File: src/rtl/opnd_mux_rr.sv
// Operand mux: N input channels funnelled into one registered output,
// chosen by round-robin (mode 0) or a fixed select (mode 1).
module opnd_mux_rr #(
    parameter int W  = 16,
    parameter int N  = 4,
    parameter int SW = $clog2(N)
) (
    input  logic             clk,
    input  logic             rst,
    input  logic [N*W-1:0]   in_data,
    input  logic [N-1:0]     in_valid,
    output logic [N-1:0]     in_ready,
    input  logic             mode,
    input  logic [SW-1:0]    sel,
    output logic [W-1:0]     out_data,
    output logic [SW-1:0]    out_chan,
    output logic             out_valid,
    input  logic             out_ready
);

    logic [N-1:0][W-1:0] din;
    logic [W-1:0]        data_q, data_d;
    logic [SW-1:0]       chan_q, chan_d;
    logic                vld_q, vld_d;
    logic [SW-1:0]       ptr_q, ptr_d;

    logic                accept;
    logic                gnt_vld;
    logic [SW-1:0]       gnt;
    logic                xfer;

    assign din    = in_data;
    assign accept = ~vld_q | out_ready;

    // Grant never looks at out_ready; accept only gates in_ready.
    always_comb begin
        int idx;
        idx     = 0;
        gnt     = '0;
        gnt_vld = 1'b0;
        if (!mode) begin
            for (int k = 0; k < N; k++) begin
                idx = int'(ptr_q) + k;
                if (idx >= N) idx = idx - N;
                if (!gnt_vld && in_valid[idx]) begin
                    gnt_vld = 1'b1;
                    gnt     = SW'(idx);
                end
            end
        end else if (int'(sel) < N) begin
            if (in_valid[sel]) begin
                gnt_vld = 1'b1;
                gnt     = sel;
            end
        end
    end

    always_comb begin
        in_ready = '0;
        if (!rst && gnt_vld) in_ready[gnt] = accept;
    end

    assign xfer = |(in_valid & in_ready);

    always_comb begin
        data_d = data_q;
        chan_d = chan_q;
        vld_d  = vld_q;
        ptr_d  = ptr_q;
        if (xfer) begin
            data_d = din[gnt];
            chan_d = gnt;
            vld_d  = 1'b1;
            if (!mode) ptr_d = (gnt == SW'(N - 1)) ? '0 : gnt + 1'b1;
        end else if (accept) begin
            vld_d = 1'b0;
        end
    end

    always_ff @(posedge clk) begin
        if (rst) begin
            data_q <= '0;
            chan_q <= '0;
            vld_q  <= 1'b0;
            ptr_q  <= '0;
        end else begin
            data_q <= data_d;
            chan_q <= chan_d;
            vld_q  <= vld_d;
            ptr_q  <= ptr_d;
        end
    end

    assign out_data  = data_q;
    assign out_chan  = chan_q;
    assign out_valid = vld_q;

endmodule

File: config.mk
export PLATFORM = asap7
export DESIGN_NAME = opnd_mux_rr
export DESIGN_NICKNAME = d
export VERILOG_FILES = /design/src/rtl/opnd_mux_rr.sv
export SDC_FILE = /design/constraint.sdc
export NUM_CORES = 1
export LEC_CHECK = 0
export BUFFER_PORTS_ARGS = -buffer_cell BUFx2_ASAP7_75t_R
export CAP_MARGIN = 30
export CORE_UTILIZATION = 34
export CORNER = TC
export DETAILED_ROUTE_END_ITERATION = 8
export PLACE_DENSITY = 0.71
export SLEW_MARGIN = 5
export SYNTH_ARGS = -nofsm -noshare
export SYNTH_HDL_FRONTEND = slang
export SYNTH_SLANG_ARGS = --single-unit
File: constraint.sdc
# times in ps, capacitances in fF
create_clock -name clk -period 280 [get_ports clk]
set_clock_uncertainty 10 [all_clocks]
set_input_delay 14 -clock clk [delete_from_list [all_inputs] [get_ports clk]]
set_output_delay 14 -clock clk [all_outputs]
set_load 5 [all_outputs]
File: asap7_excerpts/config.mk
# From asap7/config.mk (excerpt)
# A value set with ?= is a default, which the design's own settings replace.
export DONT_USE_CELLS          = *x1p*_ASAP7* *xp*_ASAP7*
export DONT_USE_CELLS          += SDF* ICG*
export PLACE_DENSITY ?= 0.60
export MIN_ROUTING_LAYER       ?= M2
export MIN_CLK_ROUTING_LAYER   ?= M4
export MAX_ROUTING_LAYER       ?= M7
File: asap7_excerpts/tech.lef
# From asap7/lef/asap7_tech_1x_201209.lef (excerpt)
LAYER M2
  TYPE ROUTING ;
  DIRECTION HORIZONTAL ;
  WIDTH 0.018 ;
  PITCH 0.045 0.036 ;
END M2
LAYER M3
  TYPE ROUTING ;
  DIRECTION VERTICAL ;
  PITCH 0.036 ;
  WIDTH 0.018 ;
END M3
LAYER M4
  TYPE ROUTING ;
  DIRECTION HORIZONTAL ;
  PITCH 0.048 ;
  WIDTH 0.024 ;
END M4
LAYER M5
  TYPE ROUTING ;
  DIRECTION VERTICAL ;
  PITCH 0.048 ;
  WIDTH 0.024 ;
END M5
LAYER M6
  TYPE ROUTING ;
  DIRECTION HORIZONTAL ;
  PITCH 0.064 ;
  WIDTH 0.032 ;
END M6
LAYER M7
  TYPE ROUTING ;
  DIRECTION VERTICAL ;
  PITCH 0.064 ;
  WIDTH 0.032 ;
  TYPE ROUTING ;
  DIRECTION VERTICAL ;
END M7
# From asap7/lef/asap7sc7p5t_28_R_1x_220121a.lef (excerpt)
SITE asap7sc7p5t
  CLASS CORE ;
  SIZE 0.054 BY 0.270 ;
END asap7sc7p5t
File: asap7_excerpts/setRC.tcl
# From asap7/setRC.tcl (excerpt)
# Resistance in kohm and capacitance in fF, per um of wire. Final timing uses extracted values instead.
set_layer_rc -layer M2 -resistance 4.62311E-02 -capacitance 1.84542E-01
set_layer_rc -layer M3 -resistance 3.63251E-02 -capacitance 1.53955E-01
set_layer_rc -layer M4 -resistance 2.03083E-02 -capacitance 1.89434E-01
set_layer_rc -layer M5 -resistance 1.93005E-02 -capacitance 1.71593E-01
set_layer_rc -layer M6 -resistance 1.18619E-02 -capacitance 1.76146E-01
set_layer_rc -layer M7 -resistance 1.25311E-02 -capacitance 1.47030E-01
set_wire_rc -signal -resistance 3.23151E-02 -capacitance 1.73323E-01
set_wire_rc -clock -resistance 5.13971E-02 -capacitance 1.44549E-01
File: asap7_excerpts/cells.lib
/* Excerpt of the cell library that the flow read, with its values unchanged. Cells: for some kinds
   of gate, the type with the most total area after synthesis (run 1). Some cells of the worst setup
   path after layout (run 1) are included. Delay tables are given for some arcs of that path, cut to
   the rows and columns near its slews and loads. Of an arc's conditions, only those that set its
   delay on the path are kept. Further tables are examples, with their first few index points only.
   All files have the units and conditions of the first. Other cells, attributes and tables are
   omitted. */
/* asap7/lib/NLDM/asap7sc7p5t_AO_RVT_TT_nldm_211120.lib.gz */
library (asap7sc7p5t_AO_RVT_TT_nldm_211120) {
  delay_model : table_lookup;
  capacitive_load_unit (1,ff);
  leakage_power_unit : "1pW";
  time_unit : "1ps";
  voltage_unit : "1V";
  input_threshold_pct_fall : 50;
  input_threshold_pct_rise : 50;
  nom_temperature : 25;
  nom_voltage : 0.7;
  output_threshold_pct_fall : 50;
  output_threshold_pct_rise : 50;
  slew_lower_threshold_pct_fall : 10;
  slew_lower_threshold_pct_rise : 10;
  slew_upper_threshold_pct_fall : 90;
  slew_upper_threshold_pct_rise : 90;
  operating_conditions (PVT_0P7V_25C) {
    process : 1;
    temperature : 25;
    voltage : 0.7;
  }
  lu_table_template (delay_template_7x7_x1) {
    variable_1 : input_net_transition;
    variable_2 : total_output_net_capacitance;
  }
  cell (AO21x1_ASAP7_75t_R) {
    area : 0.08748;
    leakage_power () {
      value : 121.333;
    }
    pin (Y) {
      direction : output;
      function : "(A1 * A2) + (B)";
    }
    pin (A1) {
      direction : input;
      capacitance : 0.556025;
    }
    pin (A2) {
      direction : input;
      capacitance : 0.57002;
    }
    pin (B) {
      direction : input;
      capacitance : 0.570737;
    }
  }
  cell (AOI22x1_ASAP7_75t_R) {
    area : 0.1458;
    pin (Y) {
      direction : output;
      function : "(!A1 * !B1) + (!A1 * !B2) + (!A2 * !B1) + (!A2 * !B2)";
      timing () {
        related_pin : "A1";
        timing_sense : negative_unate;
        timing_type : combinational;
        when : "(A2 * !B1 * B2)";
        cell_rise (delay_template_7x7_x1) {
          index_1 ("5, 10, 20, 40");
          index_2 ("0.72, 1.44");
          values ( \
            "11.9119, 14.7944", \
            "13.4671, 16.2795", \
            "16.7676, 19.6", \
            "21.9126, 25.5721" \
          );
        }
      }
    }
    pin (A1) {
      direction : input;
      capacitance : 1.07125;
    }
    pin (A2) {
      direction : input;
      capacitance : 1.20547;
    }
    pin (B1) {
      direction : input;
      capacitance : 0.977455;
    }
    pin (B2) {
      direction : input;
      capacitance : 1.12135;
    }
  }
}
/* asap7/lib/NLDM/asap7sc7p5t_INVBUF_RVT_TT_nldm_220122.lib.gz */
library (asap7sc7p5t_INVBUF_RVT_TT_nldm_211120) {
  lu_table_template (delay_template_7x7_x1) {
    variable_1 : input_net_transition;
    variable_2 : total_output_net_capacitance;
  }
  cell (BUFx3_ASAP7_75t_R) {
    area : 0.08748;
    pin (Y) {
      direction : output;
      function : "A";
      timing () {
        related_pin : "A";
        timing_sense : positive_unate;
        timing_type : combinational;
        cell_rise (delay_template_7x7_x1) {
          index_1 ("10, 20, 40");
          index_2 ("1.44, 2.88, 5.76");
          values ( \
            "17.108, 19.5031, 23.7218", \
            "20.3993, 22.7706, 26.961", \
            "25.6271, 28.069, 32.3295" \
          );
        }
      }
    }
    pin (A) {
      direction : input;
      capacitance : 0.62959;
    }
  }
  cell (INVx1_ASAP7_75t_R) {
    area : 0.04374;
    leakage_power () {
      value : 51.1588;
    }
    pin (Y) {
      direction : output;
      function : "!A";
    }
    pin (A) {
      direction : input;
      capacitance : 0.619928;
    }
  }
}
/* asap7/lib/NLDM/asap7sc7p5t_OA_RVT_TT_nldm_211120.lib.gz */
library (asap7sc7p5t_OA_RVT_TT_nldm_211120) {
  cell (OA211x2_ASAP7_75t_R) {
    area : 0.11664;
    leakage_power () {
      value : 158.446;
    }
    pin (Y) {
      direction : output;
      function : "(A1 * B * C) + (A2 * B * C)";
    }
    pin (A1) {
      direction : input;
      capacitance : 0.488092;
    }
    pin (A2) {
      direction : input;
      capacitance : 0.516908;
    }
    pin (B) {
      direction : input;
      capacitance : 0.393812;
    }
    pin (C) {
      direction : input;
      capacitance : 0.404454;
    }
  }
}
/* asap7/lib/NLDM/asap7sc7p5t_SEQ_RVT_TT_nldm_220123.lib */
library (asap7sc7p5t_SEQ_RVT_TT_nldm_220123) {
  power_lut_template (passive_power_template_7x1) {
    variable_1 : input_transition_time;
  }
  cell (DFFHQNx1_ASAP7_75t_R) {
    area : 0.2916;
    leakage_power () {
      value : 229.737;
    }
    pin (QN) {
      direction : output;
      function : "IQN";
    }
    pin (CLK) {
      direction : input;
      capacitance : 0.474736;
      internal_power () {
        when : "(!D * !QN)";
        fall_power (passive_power_template_7x1) {
          index_1 ("5, 10, 20");
          values ( \
            "0.573837, 0.570405, 0.564506" \
          );
        }
      }
    }
    pin (D) {
      direction : input;
      capacitance : 0.558822;
    }
    ff (IQN,IQNN) {
      clocked_on : "CLK";
      next_state : "!D";
    }
  }
}
/* asap7/lib/NLDM/asap7sc7p5t_SIMPLE_RVT_TT_nldm_211120.lib.gz */
library (asap7sc7p5t_SIMPLE_RVT_TT_nldm_211120) {
  lu_table_template (delay_template_7x7_x1) {
    variable_1 : input_net_transition;
    variable_2 : total_output_net_capacitance;
  }
  cell (AND2x2_ASAP7_75t_R) {
    area : 0.08748;
    leakage_power () {
      value : 149.786;
    }
    pin (Y) {
      direction : output;
      function : "(A * B)";
    }
    pin (A) {
      direction : input;
      capacitance : 0.483326;
    }
    pin (B) {
      direction : input;
      capacitance : 0.526322;
    }
  }
  cell (AND2x4_ASAP7_75t_R) {
    area : 0.1458;
    pin (Y) {
      direction : output;
      function : "(A * B)";
      timing () {
        related_pin : "A";
        timing_sense : positive_unate;
        timing_type : combinational;
        cell_rise (delay_template_7x7_x1) {
          index_1 ("5, 10");
          index_2 ("2.88, 5.76");
          values ( \
            "19.0612, 22.6542", \
            "20.2724, 23.8726" \
          );
        }
      }
    }
    pin (A) {
      direction : input;
      capacitance : 1.02282;
    }
    pin (B) {
      direction : input;
      capacitance : 0.986417;
    }
  }
  cell (OR3x1_ASAP7_75t_R) {
    area : 0.08748;
    pin (Y) {
      direction : output;
      function : "(A) + (B) + (C)";
      timing () {
        related_pin : "A";
        timing_sense : positive_unate;
        timing_type : combinational;
        cell_fall (delay_template_7x7_x1) {
          index_1 ("10, 20, 40");
          index_2 ("1.44, 2.88, 5.76");
          values ( \
            "30.3813, 36.3023, 46.604", \
            "33.2429, 39.1567, 49.4658", \
            "38.7962, 44.7739, 55.0552" \
          );
        }
      }
    }
    pin (A) {
      direction : input;
      capacitance : 0.591509;
    }
    pin (B) {
      direction : input;
      capacitance : 0.553062;
    }
    pin (C) {
      direction : input;
      capacitance : 0.553348;
    }
  }
}
Word level (Yosys, flattened, before mapping)

Index checks and enable logic that the tools add are counted.
Widths: inputs -> output; s select.

Register bits: 21
Input bits: 74

$add $sub $neg: 8
$lt $le $gt $ge: 11
Equality and inequality tests: 1
Muxes and demuxes: 45
Bitwise operators: 5
Reduce and logical (&&, ||, !) cells: 12

Operators with widths:

| cell                | count |
|---|---|
| $mux 32             | 8 |
| $lt 32x4->1 const B | 4 |
| $bmux 16 s2         | 1 |
| $mux 1              | 21 |
| $mux 16             | 1 |
| $mux 2              | 7 |
| $sub 3x3->4 const B | 3 |
| $bmux 1 s2          | 5 |
| $ge 3x3->1 const B  | 3 |
| $and 4x4->4         | 2 |
| $add 2x2->3 const B | 2 |
| $lt 2x3->1 const B  | 2 |
| $logic_and 1x1->1   | 5 |
| $logic_not 1->1     | 4 |
| $mux 4              | 1 |
| $reduce_or 4->1     | 1 |
| $sub 2x3->4 const B | 1 |
| $add 2x1->3 const B | 1 |
| $ge 2x3->1 const B  | 1 |
| $add 2x1->2 const B | 1 |
| $demux 1 s2         | 1 |
| $eq 2x2->1 const B  | 1 |
| $ge 2x1->1 const B  | 1 |
| $not 1->1           | 2 |
| 3 further kinds     | 3 |

Logic depth before layout (Yosys ltp)

Gate-level depths: netlist (run 1).

Depth after elaboration: 29
Depth in mapped cells: 8
Gate-level depth less buffers: 7

Worst setup path after synthesis (run 1)

OpenSTA, ideal clock, no wires.

Path type: reg2reg
From: register ptr_q[1]
To: register ptr_q[1]
Data arrival time: 291.4 ps
Setup slack: -41.5 ps
Cell stages (with the launch flop): 9
Period minus slack after synthesis: 321.5 ps
Cell sequence: DFFHQNx1 -> INVx1 -> OA211x2 -> OR3x1 -> AOI22x1 -> BUFx2 -> XNOR2x2 -> NAND2x1 -> OA211x2

Word-level cells in the longest chain between the ends: 29
Elaborated cells between the ends (all ways): 64
Classes of those cells: add/sub: 8; order compare: 6; eq/ne: 1; mux: 37; bitwise: 2; reduce/logical: 10

Ends and longest elaborated chain:

| element                                          | line | RTL |
|---|---|---|
| start: declaration                               | 25   | `logic [SW-1:0] ptr_q, ptr_d;` |
| start signal: assignment                         | 90   | `ptr_q <= ptr_d;` |
| $sub 2x3->4 / $ge 2x3->1 (equally long branches) | 44   | `if (idx >= N) idx = idx - N;` |
| $mux 32                                          | 44   |  |
| $mux 32                                          | 41   | `if (!mode) begin` |
| $bmux 1 s2                                       | 45   | `if (!gnt_vld && in_valid[idx]) begin` |
| $mux 1 (implied by the code) (2 in series)       | 45   |  |
| $mux 1                                           | 45   |  |
| $mux 1                                           | 41   |  |
| $logic_not 1->1                                  | 45   |  |
| [12 not listed]                                  | --   |  |
| $logic_and 1x1->1 (implied by the code)          | 60   | `if (!rst && gnt_vld) in_ready[gnt] = accept;` |
| $mux 1 (implied by the code)                     | 60   |  |
| $demux 1 s2                                      | 60   |  |
| $and 4x4->4 (no source line)                     | --   |  |
| $mux 4                                           | 60   |  |
| $and 4x4->4                                      | 63   | `assign xfer = \|(in_valid & in_ready);` |
| $reduce_or 4->1                                  | 63   |  |
| $reduce_and 2->1 (no source line)                | --   |  |

Several ways; a longest one is shown, not always the timed one. The select of a mux whose other input is x is not followed.
A chain may end at the register's enable or synchronous reset.

Final worst setup path (run 1)

From: register ptr_q[1]
To: output in_ready[2]

Word-level cells in the longest chain between the ends: 26
Elaborated cells between the ends (all ways): 58
Classes of those cells: add/sub: 7; order compare: 6; mux: 36; bitwise: 1; reduce/logical: 8

Ends and longest elaborated chain:

| element                                                               | line | RTL |
|---|---|---|
| $sub 2x3->4 / $ge 2x3->1 (equally long branches)                      | 44   |  |
| $mux 32                                                               | 44   |  |
| $mux 32                                                               | 41   |  |
| $bmux 1 s2                                                            | 45   |  |
| $mux 1 (implied by the code) (2 in series)                            | 45   |  |
| $mux 1                                                                | 45   |  |
| $mux 1                                                                | 41   |  |
| $logic_not 1->1                                                       | 45   |  |
| [9 not listed]                                                        | --   |  |
| $mux 2                                                                | 45   |  |
| $mux 2                                                                | 41   |  |
| $lt 2x3->1 (implied by the code) / $ge 2x1->1 (equally long branches) | 60   |  |
| $logic_and 1x1->1 (implied by the code)                               | 60   |  |
| $mux 1 (implied by the code)                                          | 60   |  |
| $demux 1 s2                                                           | 60   |  |
| $and 4x4->4 (no source line)                                          | --   |  |
| $mux 4 *                                                              | 60   |  |
| end: declaration                                                      | 12   | `output logic [N-1:0] in_ready,` |

Every way passes the cells marked *; elsewhere a longest branch is shown, timed or not. The select of a mux whose other input is x is not followed.

The excerpt's cells in the synthesized netlist (run 1)

Cells by type:

| library cell                  | count | area of all instances (um^2) |
|---|---|---|
| DFFHQNx1                      | 21    | 6.124 |
| AND2x2                        | 40    | 3.499 |
| AO21x1                        | 21    | 1.837 |
| INVx1                         | 30    | 1.312 |
| OA211x2                       | 7     | 0.816 |
| BUFx3                         | 2     | 0.175 |
| OR3x1                         | 2     | 0.175 |
| AOI22x1                       | 1     | 0.146 |
| types not in the excerpt (17) | 76    | 8.398 |
| all cells                     | 200   | 22.482 |

Worst setup path after layout (run 1), arc by arc

With extracted wires. A load is pins plus wire; the timer also models wire resistance, so a delay can differ from the table's value at that load.

Path type: reg2out
Clock arrival at the launching flip-flop: 47.7 ps

Arcs:

| library cell | pins      | edges        | input wire delay (ps) | slew at the input (ps) | load (fF) | cell delay (ps) | arrival at the output (ps) |
|---|---|---|---|---|---|---|---|
| DFFHQNx1     | CLK -> QN | rise -> rise | 0.0                   | 37.2                   | 3.11      | 70.4            | 118.0 |
| INVx1        | A -> Y    | rise -> fall | 0.2                   | 39.5                   | 1.80      | 19.4            | 137.6 |
| OA211x2      | A2 -> Y   | fall -> fall | 0.1                   | 21.9                   | 0.66      | 34.3            | 171.9 |
| OR3x1        | A -> Y    | fall -> fall | 0.1                   | 12.8                   | 1.68      | 32.1            | 204.1 |
| AOI22x1      | A1 -> Y   | fall -> rise | 0.1                   | 18.7                   | 1.40      | 19.0            | 223.2 |
| BUFx3        | A -> Y    | rise -> rise | 0.1                   | 23.5                   | 2.44      | 22.8            | 246.1 |
| BUFx6f       | A -> Y    | rise -> rise | 0.4                   | 12.1                   | 2.97      | 17.1            | 263.6 |
| AND2x4       | A -> Y    | rise -> rise | 0.2                   | 8.7                    | 1.45      | 18.2            | 282.0 |
| BUFx6f       | A -> Y    | rise -> rise | 0.1                   | 8.5                    | 5.52      | 17.8            | 299.9 |

Data arrival time: 300.6 ps
Required time: 256.0 ps
Setup slack: -44.6 ps

==> metrics.log, run 1 <==
INFO  metric crit_slowest_cell = DFFHQNx1_ASAP7_75t_R
INFO  metric clock_sink_count = 21
INFO  metric first_global_vias = 2662
INFO  metric clock_tree.buffer_depth = 2
INFO  metric hold_path.class = primary input to flop
INFO  metric first_iter_violations = 46
INFO  metric layout_cell_share_with_drive_strength_beyond_1 = 65.8%
INFO  metric dominant_combinational_cell_family_by_area_after_synthesis = compound AO/OA/AOI/OAI gates
INFO  metric ioPinCount = 97
INFO  metric post_synth_fa_ha_maj_area_fraction = 0%
INFO  metric clk_pin_slew = 37 ps
INFO  metric crit_top_cell = BUFx6f_ASAP7_75t_R
INFO  metric ff_to_ff_path_depth = 8
INFO  metric drt_pass1_iterations = 4
INFO  metric cts_tree = done
INFO  metric core = 63.4 µm²
INFO  metric hold_start = rst
INFO  metric timing.critical_path.buf_inv = 4
INFO  metric core.rowCount = 29
INFO  metric drt-m2-wl = 247 µm
INFO  metric grt.busiest_layer = M3
INFO  metric failing_checks = setup timing
INFO  metric max_freq = 3080 MHz
INFO  metric grt_total_usage = 8.96%
INFO  metric final_min_period_over_clock_period = 116%
INFO  metric fin_cells = 435
INFO  metric worst_hold_endpoint = out_data[13]
INFO  metric count_of_antenna_diodes_in_the_layout = 0
INFO  metric place.detailed.instances = 368
INFO  metric routed-via-count = 2570
INFO  metric finish.net_count = 452
INFO  metric io_buffers = 96
INFO  metric post_synth_and_or_nand_nor_area_fraction = 27.0%
INFO  metric postLayoutSetupSlackWorst = -44.6 ps
INFO  metric die_width = 10.1 µm
INFO  metric yosys.area.top_type_share = 27.2%
INFO  metric finalCriticalPeriod = 325 ps
INFO  metric syn_area_per_cell = 0.112 µm²
INFO  metric dieHeight = 10.1 µm
INFO  metric synth-warning-count = 1
INFO  metric numCtsBuffers = 3
INFO  metric report.final.hold_viol_count = 0
INFO  metric post_synth_inst_count = 200
INFO  metric finalMaxSlewViolations = 0
INFO  metric total_power = 344 µW
INFO  metric outcome = finished, violations left
INFO  metric static-leakage-power = 38.0 nW
INFO  metric synthXorXnorAreaFrac = 0.713%
INFO  metric worstSetupStartpointType = flop
INFO  metric drt.antenna.violating_nets = 0
INFO  metric crit_path_cell_trace = INVx1 > OA211x2 > OR3x1 > AOI22x1 > BUFx3 > BUFx6f > AND2x4 > BUFx6f
INFO  metric final_util = 62.4%
INFO  metric post_placement_worst_setup_slack = -25.3 ps
INFO  metric postSynth.asyncResetShare = 0%
INFO  metric share_of_the_synthesized_area_in_compound_gates_ao_oa_aoi_oai = 35.5%
INFO  metric m3_wl = 350 µm
INFO  metric gr-usage-m4 = 3.37%
INFO  metric wl = 744 µm
INFO  metric peakVddDrop = 3.12 mV
INFO  metric floorplan.die_area = 103 µm²
INFO  metric place.detailed.hpwl = 538 µm
INFO  metric critical_path.max_stage_delay = 70 ps
INFO  metric worst-endpoint-arrival = 301 ps
INFO  metric viasPerCell = 5.91
INFO  metric wire_per_inst = 1.71 µm
INFO  metric critical_path_depth = 8
INFO  metric m4WireLength = 83 µm
INFO  metric final_cell_area = 39.6 µm²
INFO  metric critical_path.top_delay_family = buffers and inverters
INFO  metric grt_setup_unrepaired = yes
INFO  metric required_time_at_the_worst_slack_endpoint = 256 ps
INFO  metric worst_margin_slew = 79.2 ps
INFO  metric placement.cell_area = 32.8 µm²
INFO  metric area_delta_synth_final = 75.9%
INFO  metric clkLatencyLatePin = 49 ps
INFO  metric overflow_left_after_global_routing = 0
INFO  metric timing.max_slew.rel_slack = 75.2%
INFO  metric finalWeightedCongestion = 0.539
INFO  metric cap_violations = 0
INFO  metric netlist.top_cell.by_area = DFFHQNx1_ASAP7_75t_R
INFO  metric yosys_most_used_dff = DFFHQNx1_ASAP7_75t_R
INFO  metric most_frequent_cells_in_the_layout = BUFx2_ASAP7_75t_R (143), AND2x2_ASAP7_75t_R (34), INVx1_ASAP7_75t_R (30)
INFO  metric grt_start_max_net_pins = 13
INFO  metric htreeDepth = 1
INFO  metric ys_ff_latch = 21
INFO  metric crit-reg2reg-capture = out_data[0]
INFO  metric crit_fanout = 5
INFO  metric drc_violations_left = 0
INFO  metric initial_utilization = 35.4%
INFO  metric number_of_nets_produced_by_synthesis = 274
INFO  metric synth_cell_type_count = 25
INFO  metric m3_usage = 18.8%
INFO  metric root_buffer = BUFx2_ASAP7_75t_R
INFO  metric min_path_cells = 4
INFO  metric synthTopCellsByArea = DFFHQNx1_ASAP7_75t_R (27%), AND2x2_ASAP7_75t_R (16%), AO21x1_ASAP7_75t_R (8.2%)
INFO  metric worst_setup_path_end_kind = output pin
INFO  metric tns = -835 ps
INFO  metric groute.layer.m2.usage = 17.1%
INFO  metric part_of_the_yosys_area_used_for_sequential_elements = 27.2%
INFO  metric final_common_cell = BUFx2_ASAP7_75t_R
INFO  metric whs = 3.01 ps
INFO  metric ff2ff_setup_slack = -42 ps
INFO  metric synth_area = 22.5 µm²
INFO  metric setup_viol_count_final = 22
INFO  metric pwr_density_cell = 8690 nW/µm²
INFO  metric timing_worst_setup_path_type = flop to output pin
INFO  metric wire_length_of_the_first_global_routing_pass = 1.15 mm
INFO  metric regToRegStartpoint = ptr_q[1]
[Yosys cell counts, types with 3 or more instances]
master                number
OA211x2_ASAP7_75t_R        7
OAI22x1_ASAP7_75t_R        5
AO21x1_ASAP7_75t_R        21
BUFx2_ASAP7_75t_R          9
AND2x2_ASAP7_75t_R        40
INVx1_ASAP7_75t_R         30
NOR2x1_ASAP7_75t_R         8
AO32x1_ASAP7_75t_R        12
AOI21x1_ASAP7_75t_R        5
OR2x2_ASAP7_75t_R          5
DFFHQNx1_ASAP7_75t_R      21
OAI21x1_ASAP7_75t_R        3
OR4x1_ASAP7_75t_R          4
NAND2x1_ASAP7_75t_R        7
AO221x1_ASAP7_75t_R       10
[flip-flops by register name, summed over array words and instances, names as in the netlist]
| register | cells |
|---|---|
| ptr_q | 2 |
| out_valid | 1 |
| out_chan | 2 |
| out_data | 16 |
[per-layer routing]
layer  vias up  part of all wire, %
M1        1053                    -
M2        1256                   33
M3         195                   47
M4          66                   11
M5           0                  8.3
M6           0                    0
M7           -                    0
[cell families after synthesis]
| kind of cell | after synthesis |
|---|---|
| XOR/XNOR | 1 |
| buffers and inverters | 41 |
| AO/OA/AOI/OAI | 69 |
| flip-flops | 21 |
| AND/OR/NAND/NOR | 68 |
[where the power goes]
part / switching (mW) / internal (mW)
combinational: 0.0824 / 0.0959
sequential: 0.00463 / 0.105
clock: 0.0296 / 0.0260
[worst max path at each step]
stage | slack, ps | end | from
after global routing | -55 | in_ready[2] | ptr_q[1]
after global placement | -21 | out_data[10] | ptr_q[1]
after floorplan | -35 | ptr_q[1] | ptr_q[1]
after CTS | -44 | in_ready[0] | ptr_q[1]
after detailed placement | -25 | out_data[15] | ptr_q[1]
final | -45 | in_ready[2] | ptr_q[1]
[tightest hold or removal path, cell delays in order]
cell and delay [ps]:
BUFx2_ASAP7_75t_R 13, BUFx2_ASAP7_75t_R 22, BUFx2_ASAP7_75t_R 23, AOI21x1_ASAP7_75t_R 8
[what timing repair did]
action	4_1_cts	5_1_grt
hold endpoints to repair	18	0
setup buffers	10	4
pin swaps	11	12
hold buffers	48	0
setup endpoints to repair	22	23
cloned	1	0
resized for setup	25	11
[final cells by class]
| cell class | count | area, µm² |
|---|---|---|
| well taps | 58 | 1.69 |
| clock buffers | 4 | 0.423 |
| flip-flops and latches | 21 | 6.12 |
| inverters | 30 | 1.31 |
| fillers | 344 | 23.9 |
| multi-input cells | 138 | 14.8 |
| repair buffers | 184 | 15.2 |
No activity file was read; power rests on OpenSTA's default activity.
==> run 2, diff against run 1 <==
CELL_PAD_IN_SITES_DETAIL_PLACEMENT = 1   (was not set)
CELL_PAD_IN_SITES_GLOBAL_PLACEMENT = 2   (was not set)
CORE_UTILIZATION = 23   (was 34)
HOLD_SLACK_MARGIN = 15.0   (was not set)
PLACE_DENSITY = 0.82   (was 0.71)
==> metrics.log, run 2 (synthesized netlist as in run 1, its figures left out) <==
INFO  metric core.rowCount = 36 (+24%)
INFO  metric finalMaxSlewViolations = 0 (unchanged)
INFO  metric peakVddDrop = 2.49 mV (-20%)
INFO  metric first_iter_violations = 77 (+67%)
INFO  metric finish.net_count = 525 (+16%)
INFO  metric clkLatencyLatePin = 49 ps (about the same)
INFO  metric root_buffer = BUFx2_ASAP7_75t_R
INFO  metric failing_checks = setup timing
INFO  metric finalWeightedCongestion = 0.523 (-3.1%)
INFO  metric postLayoutSetupSlackWorst = -51.5 ps (-6.89 ps)
INFO  metric crit_fanout = 4 (-1)
INFO  metric layout_cell_share_with_drive_strength_beyond_1 = 70.9% (+5.1 points)
INFO  metric hold_path.class = primary input to flop
INFO  metric ioPinCount = 97 (unchanged)
INFO  metric placement.cell_area = 33.2 µm² (+1.3%)
INFO  metric setup_viol_count_final = 23 (+4.5%)
INFO  metric wire_length_of_the_first_global_routing_pass = 1.47 mm (+28%)
INFO  metric report.final.hold_viol_count = 0 (unchanged)
INFO  metric timing.max_slew.rel_slack = 77.2% (+1.9 points)
INFO  metric tns = -941 ps (-106 ps)
INFO  metric place.detailed.hpwl = 590 µm (+9.5%)
INFO  metric wire_per_inst = 1.93 µm (+13%)
INFO  metric ff2ff_setup_slack = -50 ps (-8 ps)
INFO  metric drt.antenna.violating_nets = 0 (unchanged)
INFO  metric floorplan.die_area = 141 µm² (+38%)
INFO  metric final_util = 48.0% (-14 points)
INFO  metric wl = 1.01 mm (+35%)
INFO  metric initial_utilization = 23.5% (-12 points)
INFO  metric clock_sink_count = 21 (unchanged)
INFO  metric cap_violations = 0 (unchanged)
INFO  metric total_power = 368 µW (+7.0%)
INFO  metric timing_worst_setup_path_type = flop to output pin
INFO  metric final_min_period_over_clock_period = 118% (+2.5 points)
INFO  metric worst-endpoint-arrival = 308 ps (+7 ps)
INFO  metric count_of_antenna_diodes_in_the_layout = 0 (unchanged)
INFO  metric pwr_density_cell = 8020 nW/µm² (-7.7%)
INFO  metric first_global_vias = 3028 (+14%)
INFO  metric die_width = 11.9 µm (+17%)
INFO  metric static-leakage-power = 45.4 nW (+20%)
INFO  metric area_delta_synth_final = 104%
INFO  metric grt_start_max_net_pins = 19 (+6)
INFO  metric most_frequent_cells_in_the_layout = BUFx2_ASAP7_75t_R (210), AND2x2_ASAP7_75t_R (36), INVx1_ASAP7_75t_R (30)
INFO  metric clk_pin_slew = 39 ps (+2 ps)
INFO  metric grt_setup_unrepaired = yes
INFO  metric overflow_left_after_global_routing = 0 (unchanged)
INFO  metric outcome = finished, violations left
INFO  metric flip_flop_count_of_the_largest_register_all_copies_and_words_added = 16 (unchanged)
INFO  metric numCtsBuffers = 3 (unchanged)
INFO  metric worst_margin_slew = 73.1 ps (-6.10 ps)
INFO  metric routed-via-count = 3025 (+18%)
INFO  metric clock_tree.buffer_depth = 2 (unchanged)
INFO  metric finalCriticalPeriod = 332 ps (+6.89 ps)
INFO  metric worstSetupStartpointType = flop
INFO  metric cts_tree = done
INFO  metric viasPerCell = 5.80 (-1.9%)
INFO  metric core = 95.5 µm² (+51%)
INFO  metric htreeDepth = 1 (unchanged)
INFO  metric max_freq = 3020 MHz (-2.1%)
INFO  metric final_cell_area = 45.9 µm² (+16%)
INFO  metric final_common_cell = BUFx2_ASAP7_75t_R
INFO  metric dieHeight = 11.9 µm (+17%)
INFO  metric required_time_at_the_worst_slack_endpoint = 256 ps (about the same)
INFO  metric io_buffers = 96 (unchanged)
INFO  metric drt_pass1_iterations = 3 (-1)
INFO  metric worst_setup_path_end_kind = output pin
INFO  metric grt_total_usage = 8.40% (-0.56 points)
INFO  metric drc_violations_left = 0 (unchanged)
==> run 2: stage by stage <==
stage	instances	worst slack [ps]	hold WS (ps)
floorplan	200	-34.6	-1.29
finish	522	-51.5	17.3
global placement	381	-25.2	27.4
detailed placement	381	-30.3	28.2
global route	522	-60.9	18.4
CTS	499	-51.0	4.21
==> run 2: per-layer routing <==
metal  vias to the layer above  track usage [%]  wire length [µm]
M7                           -                0                 0
M6                           0                0                 0
M5                           0             3.17                59
M4                          57             2.14                88
M3                         181             19.1               525
M2                        1588             16.1               333
M1                        1199                -                 -
==> run 2: path summary, 6_finish.rpt <==
kind,cells after the start,from,endpoint
setup / recovery,8,ptr_q[1],in_ready[2]
hold / removal,5,rst,out_data[13]
setup reg to reg,10,ptr_q[1],out_data[5]
hold reg to reg,1,out_data[8],out_data[8]
==> run 2: cell type report <==
type,count,area [µm²]
Clock buffer,4,0.423
Fill cell,735,49.6
Inverter,30,1.31
Multi-Input combinational cell,138,14.6
Sequential cell,21,6.12
Tap cell,72,2.10
Timing Repair Buffer,257,21.3
==> run 2: where the power goes <==
group	leakage [nW]	switching (mW)	total, mW	internal [mW]
logic	40.2	0.0902	0.202	0.111
clock network	0.512	0.0303	0.0563	0.0260
registers	4.74	0.00475	0.110	0.105
==> run 2: repair_timing <==
item,CTS,global route
setup buffers,12,7
endpoints found under the hold margin,18,14
resized for setup,38,9
setup endpoints to repair,21,23
cloned,2,2
hold buffers,101,14
pin swaps,12,7
==> run 2: worst max-delay path: stages, from the launching register on <==
cell	delay (ps)
DFFHQNx1_ASAP7_75t_R	68
BUFx3_ASAP7_75t_R	26
OA211x2_ASAP7_75t_R	30
OA211x2_ASAP7_75t_R	35
NOR2x1_ASAP7_75t_R	16
NOR2x1_ASAP7_75t_R	18
BUFx6f_ASAP7_75t_R	25
AND2x4_ASAP7_75t_R	18
BUFx6f_ASAP7_75t_R	18
==> run 3, diff against run 2 <==
MAX_ROUTING_LAYER = M5   (was not set)
SLEW_MARGIN = not set   (was 5)
==> metrics.log, run 3 (synthesized netlist as in run 1, its figures left out) <==
INFO  metric finalMaxSlewViolations = 0 (unchanged)
INFO  metric die_width = 11.9 µm (unchanged)
INFO  metric hold_path.class = primary input to flop
INFO  metric flip_flop_count_of_the_largest_register_all_copies_and_words_added = 16 (unchanged)
INFO  metric count_of_antenna_diodes_in_the_layout = 0 (unchanged)
INFO  metric root_buffer = BUFx2_ASAP7_75t_R
INFO  metric timing.max_slew.rel_slack = 77.4% (+0.20 points)
INFO  metric pwr_density_cell = 7840 nW/µm² (-2.3%)
INFO  metric clkLatencyLatePin = 49 ps (about the same)
INFO  metric setup_viol_count_final = 23 (unchanged)
INFO  metric place.detailed.hpwl = 591 µm (+0.32%)
INFO  metric floorplan.die_area = 141 µm² (unchanged)
INFO  metric clk_pin_slew = 38 ps (about the same)
INFO  metric timing.critical_path.buf_inv = 3 (unchanged)
INFO  metric io_buffers = 96 (unchanged)
INFO  metric grt_total_usage = 10.5% (+2.1 points)
INFO  metric gr-usage-m4 = 1.88% (-0.26 points)
INFO  metric timing_worst_setup_path_type = flop to output pin
INFO  metric wl = 987 µm (-2.0%)
INFO  metric grt_start_max_net_pins = 19 (unchanged)
INFO  metric groute.layer.m2.usage = 16.3% (+0.24 points)
INFO  metric final_util = 47.9% (-0.11 points)
INFO  metric final_common_cell = BUFx2_ASAP7_75t_R
INFO  metric grt_setup_unrepaired = yes
INFO  metric grt.busiest_layer = M3
INFO  metric worstSetupStartpointType = flop
INFO  metric fin_cells = 525 (+0.57%)
INFO  metric placement.cell_area = 33.2 µm² (unchanged)
INFO  metric overflow_left_after_global_routing = 0 (unchanged)
INFO  metric core = 95.5 µm² (unchanged)
INFO  metric worst_setup_path_end_kind = output pin
INFO  metric clock_sink_count = 21 (unchanged)
INFO  metric drt_pass1_iterations = 3 (unchanged)
INFO  metric drc_violations_left = 0 (unchanged)
INFO  metric max_freq = 2980 MHz (-1.3%)
INFO  metric wire_per_inst = 1.88 µm (-2.5%)
INFO  metric place.detailed.instances = 381 (unchanged)
INFO  metric peakVddDrop = 2.73 mV (+9.4%)
INFO  metric static-leakage-power = 44.4 nW (-2.2%)
INFO  metric crit_fanout = 6 (+2)
INFO  metric required_time_at_the_worst_slack_endpoint = 256 ps (about the same)
INFO  metric area_delta_synth_final = 104%
INFO  metric crit_slowest_cell = DFFHQNx1_ASAP7_75t_R
INFO  metric outcome = finished, violations left
INFO  metric critical_path.max_stage_delay = 69 ps (about the same)
INFO  metric critical_path.top_delay_family = buffers and inverters
INFO  metric initial_utilization = 23.5% (unchanged)
INFO  metric first_global_vias = 3038 (+0.33%)
INFO  metric m3_usage = 17.8% (-1.4 points)
INFO  metric htreeDepth = 1 (unchanged)
INFO  metric cts_tree = done
INFO  metric worst-endpoint-arrival = 312 ps (+5 ps)
INFO  metric post_placement_worst_setup_slack = -29.4 ps (+0.855 ps)
INFO  metric first_iter_violations = 48 (-38%)
INFO  metric core.rowCount = 36 (unchanged)
INFO  metric clock_tree.buffer_depth = 2 (unchanged)
INFO  metric wire_length_of_the_first_global_routing_pass = 1.43 mm (-2.8%)
INFO  metric report.final.hold_viol_count = 0 (unchanged)
INFO  metric final_min_period_over_clock_period = 120% (+1.6 points)
INFO  metric layout_cell_share_with_drive_strength_beyond_1 = 71.5% (+0.63 points)
INFO  metric total_power = 359 µW (-2.5%)
INFO  metric most_frequent_cells_in_the_layout = BUFx2_ASAP7_75t_R (213), AND2x2_ASAP7_75t_R (37), INVx1_ASAP7_75t_R (30)
INFO  metric viasPerCell = 5.76 (-0.64%)
INFO  metric failing_checks = setup timing
INFO  metric finalWeightedCongestion = 0.547 (+4.7%)
INFO  metric numCtsBuffers = 3 (unchanged)
INFO  metric routed-via-count = 3023 (-0.066%)
INFO  metric crit_path_cell_trace = BUFx3 > AO21x1 > NAND2x1 > OA211x2 > NOR2x1 > NOR2x1 > BUFx6f > AND2x4 > BUFx6f
INFO  metric dieHeight = 11.9 µm (unchanged)
INFO  metric final_cell_area = 45.8 µm² (-0.22%)
INFO  metric postLayoutSetupSlackWorst = -56.1 ps (-4.53 ps)
INFO  metric ioPinCount = 97 (unchanged)
INFO  metric finalCriticalPeriod = 336 ps (+4.53 ps)
INFO  metric worst_margin_slew = 72.5 ps (-0.648 ps)
INFO  metric drt.antenna.violating_nets = 0 (unchanged)
INFO  metric finish.net_count = 528 (+0.57%)
INFO  metric cap_violations = 0 (unchanged)
==> run 3: cell type report <==
cell class	count	area, µm²
fillers	757	49.7
repair buffers	260	21.3
multi-input cells	138	14.7
flip-flops and latches	21	6.12
well taps	72	2.10
inverters	30	1.31
clock buffers	4	0.292
==> run 3: layer usage <==
layer | share of wire (%) | vias to the layer above | routed length, µm
M1 | - | 1205 | -
M2 | 36 | 1599 | 353
M3 | 51 | 161 | 500
M4 | 7.9 | 58 | 78
M5 | 5.6 | 0 | 55
M6 | 0 | 0 | 0
M7 | 0 | - | 0
==> run 3: power by group <==
part / switching, mW / leakage [nW] / internal (mW)
registers: 0.00499 / 4.74 / 0.105
clock network: 0.0298 / 0.273 / 0.0146
logic: 0.0910 / 39.4 / 0.113
==> run 3: path summary, 6_finish.rpt <==
path | start | to | slack [ps] | cells past startpoint
hold / removal | in_data[60] | out_data[12] | 19 | 6
setup / recovery | ptr_q[0] | in_ready[2] | -56 | 9
hold reg to reg | out_data[7] | out_data[7] | 44 | 1
setup reg to reg | ptr_q[1] | out_data[14] | -45 | 9
==> run 3: worst reg2reg max path, stage by stage (launching register included) <==
cell                  delay (ps)
DFFHQNx1_ASAP7_75t_R          68
INVx1_ASAP7_75t_R             18
OA211x2_ASAP7_75t_R           33
OR3x1_ASAP7_75t_R             34
AOI22x1_ASAP7_75t_R           27
BUFx6f_ASAP7_75t_R            29
NOR2x1_ASAP7_75t_R            16
BUFx6f_ASAP7_75t_R            26
AO32x1_ASAP7_75t_R            34
AO221x1_ASAP7_75t_R           31
==> run 3: repair_timing <==
action / CTS / global route
gates cloned: 3 / 3
gates resized for setup: 36 / 17
setup endpoints to repair: 21 / 23
hold endpoints to repair: 20 / 13
pin swaps: 18 / 13
setup buffers: 9 / 11
hold buffers: 101 / 15
==> run 3: through the flow <==
stage	hold slack, ps	TNS (ps)
finish	19.2	-848
global route	18.7	-1120
CTS	3.11	-682
detailed placement	27.8	-431
global placement	27.4	-369
floorplan	-1.29	-437
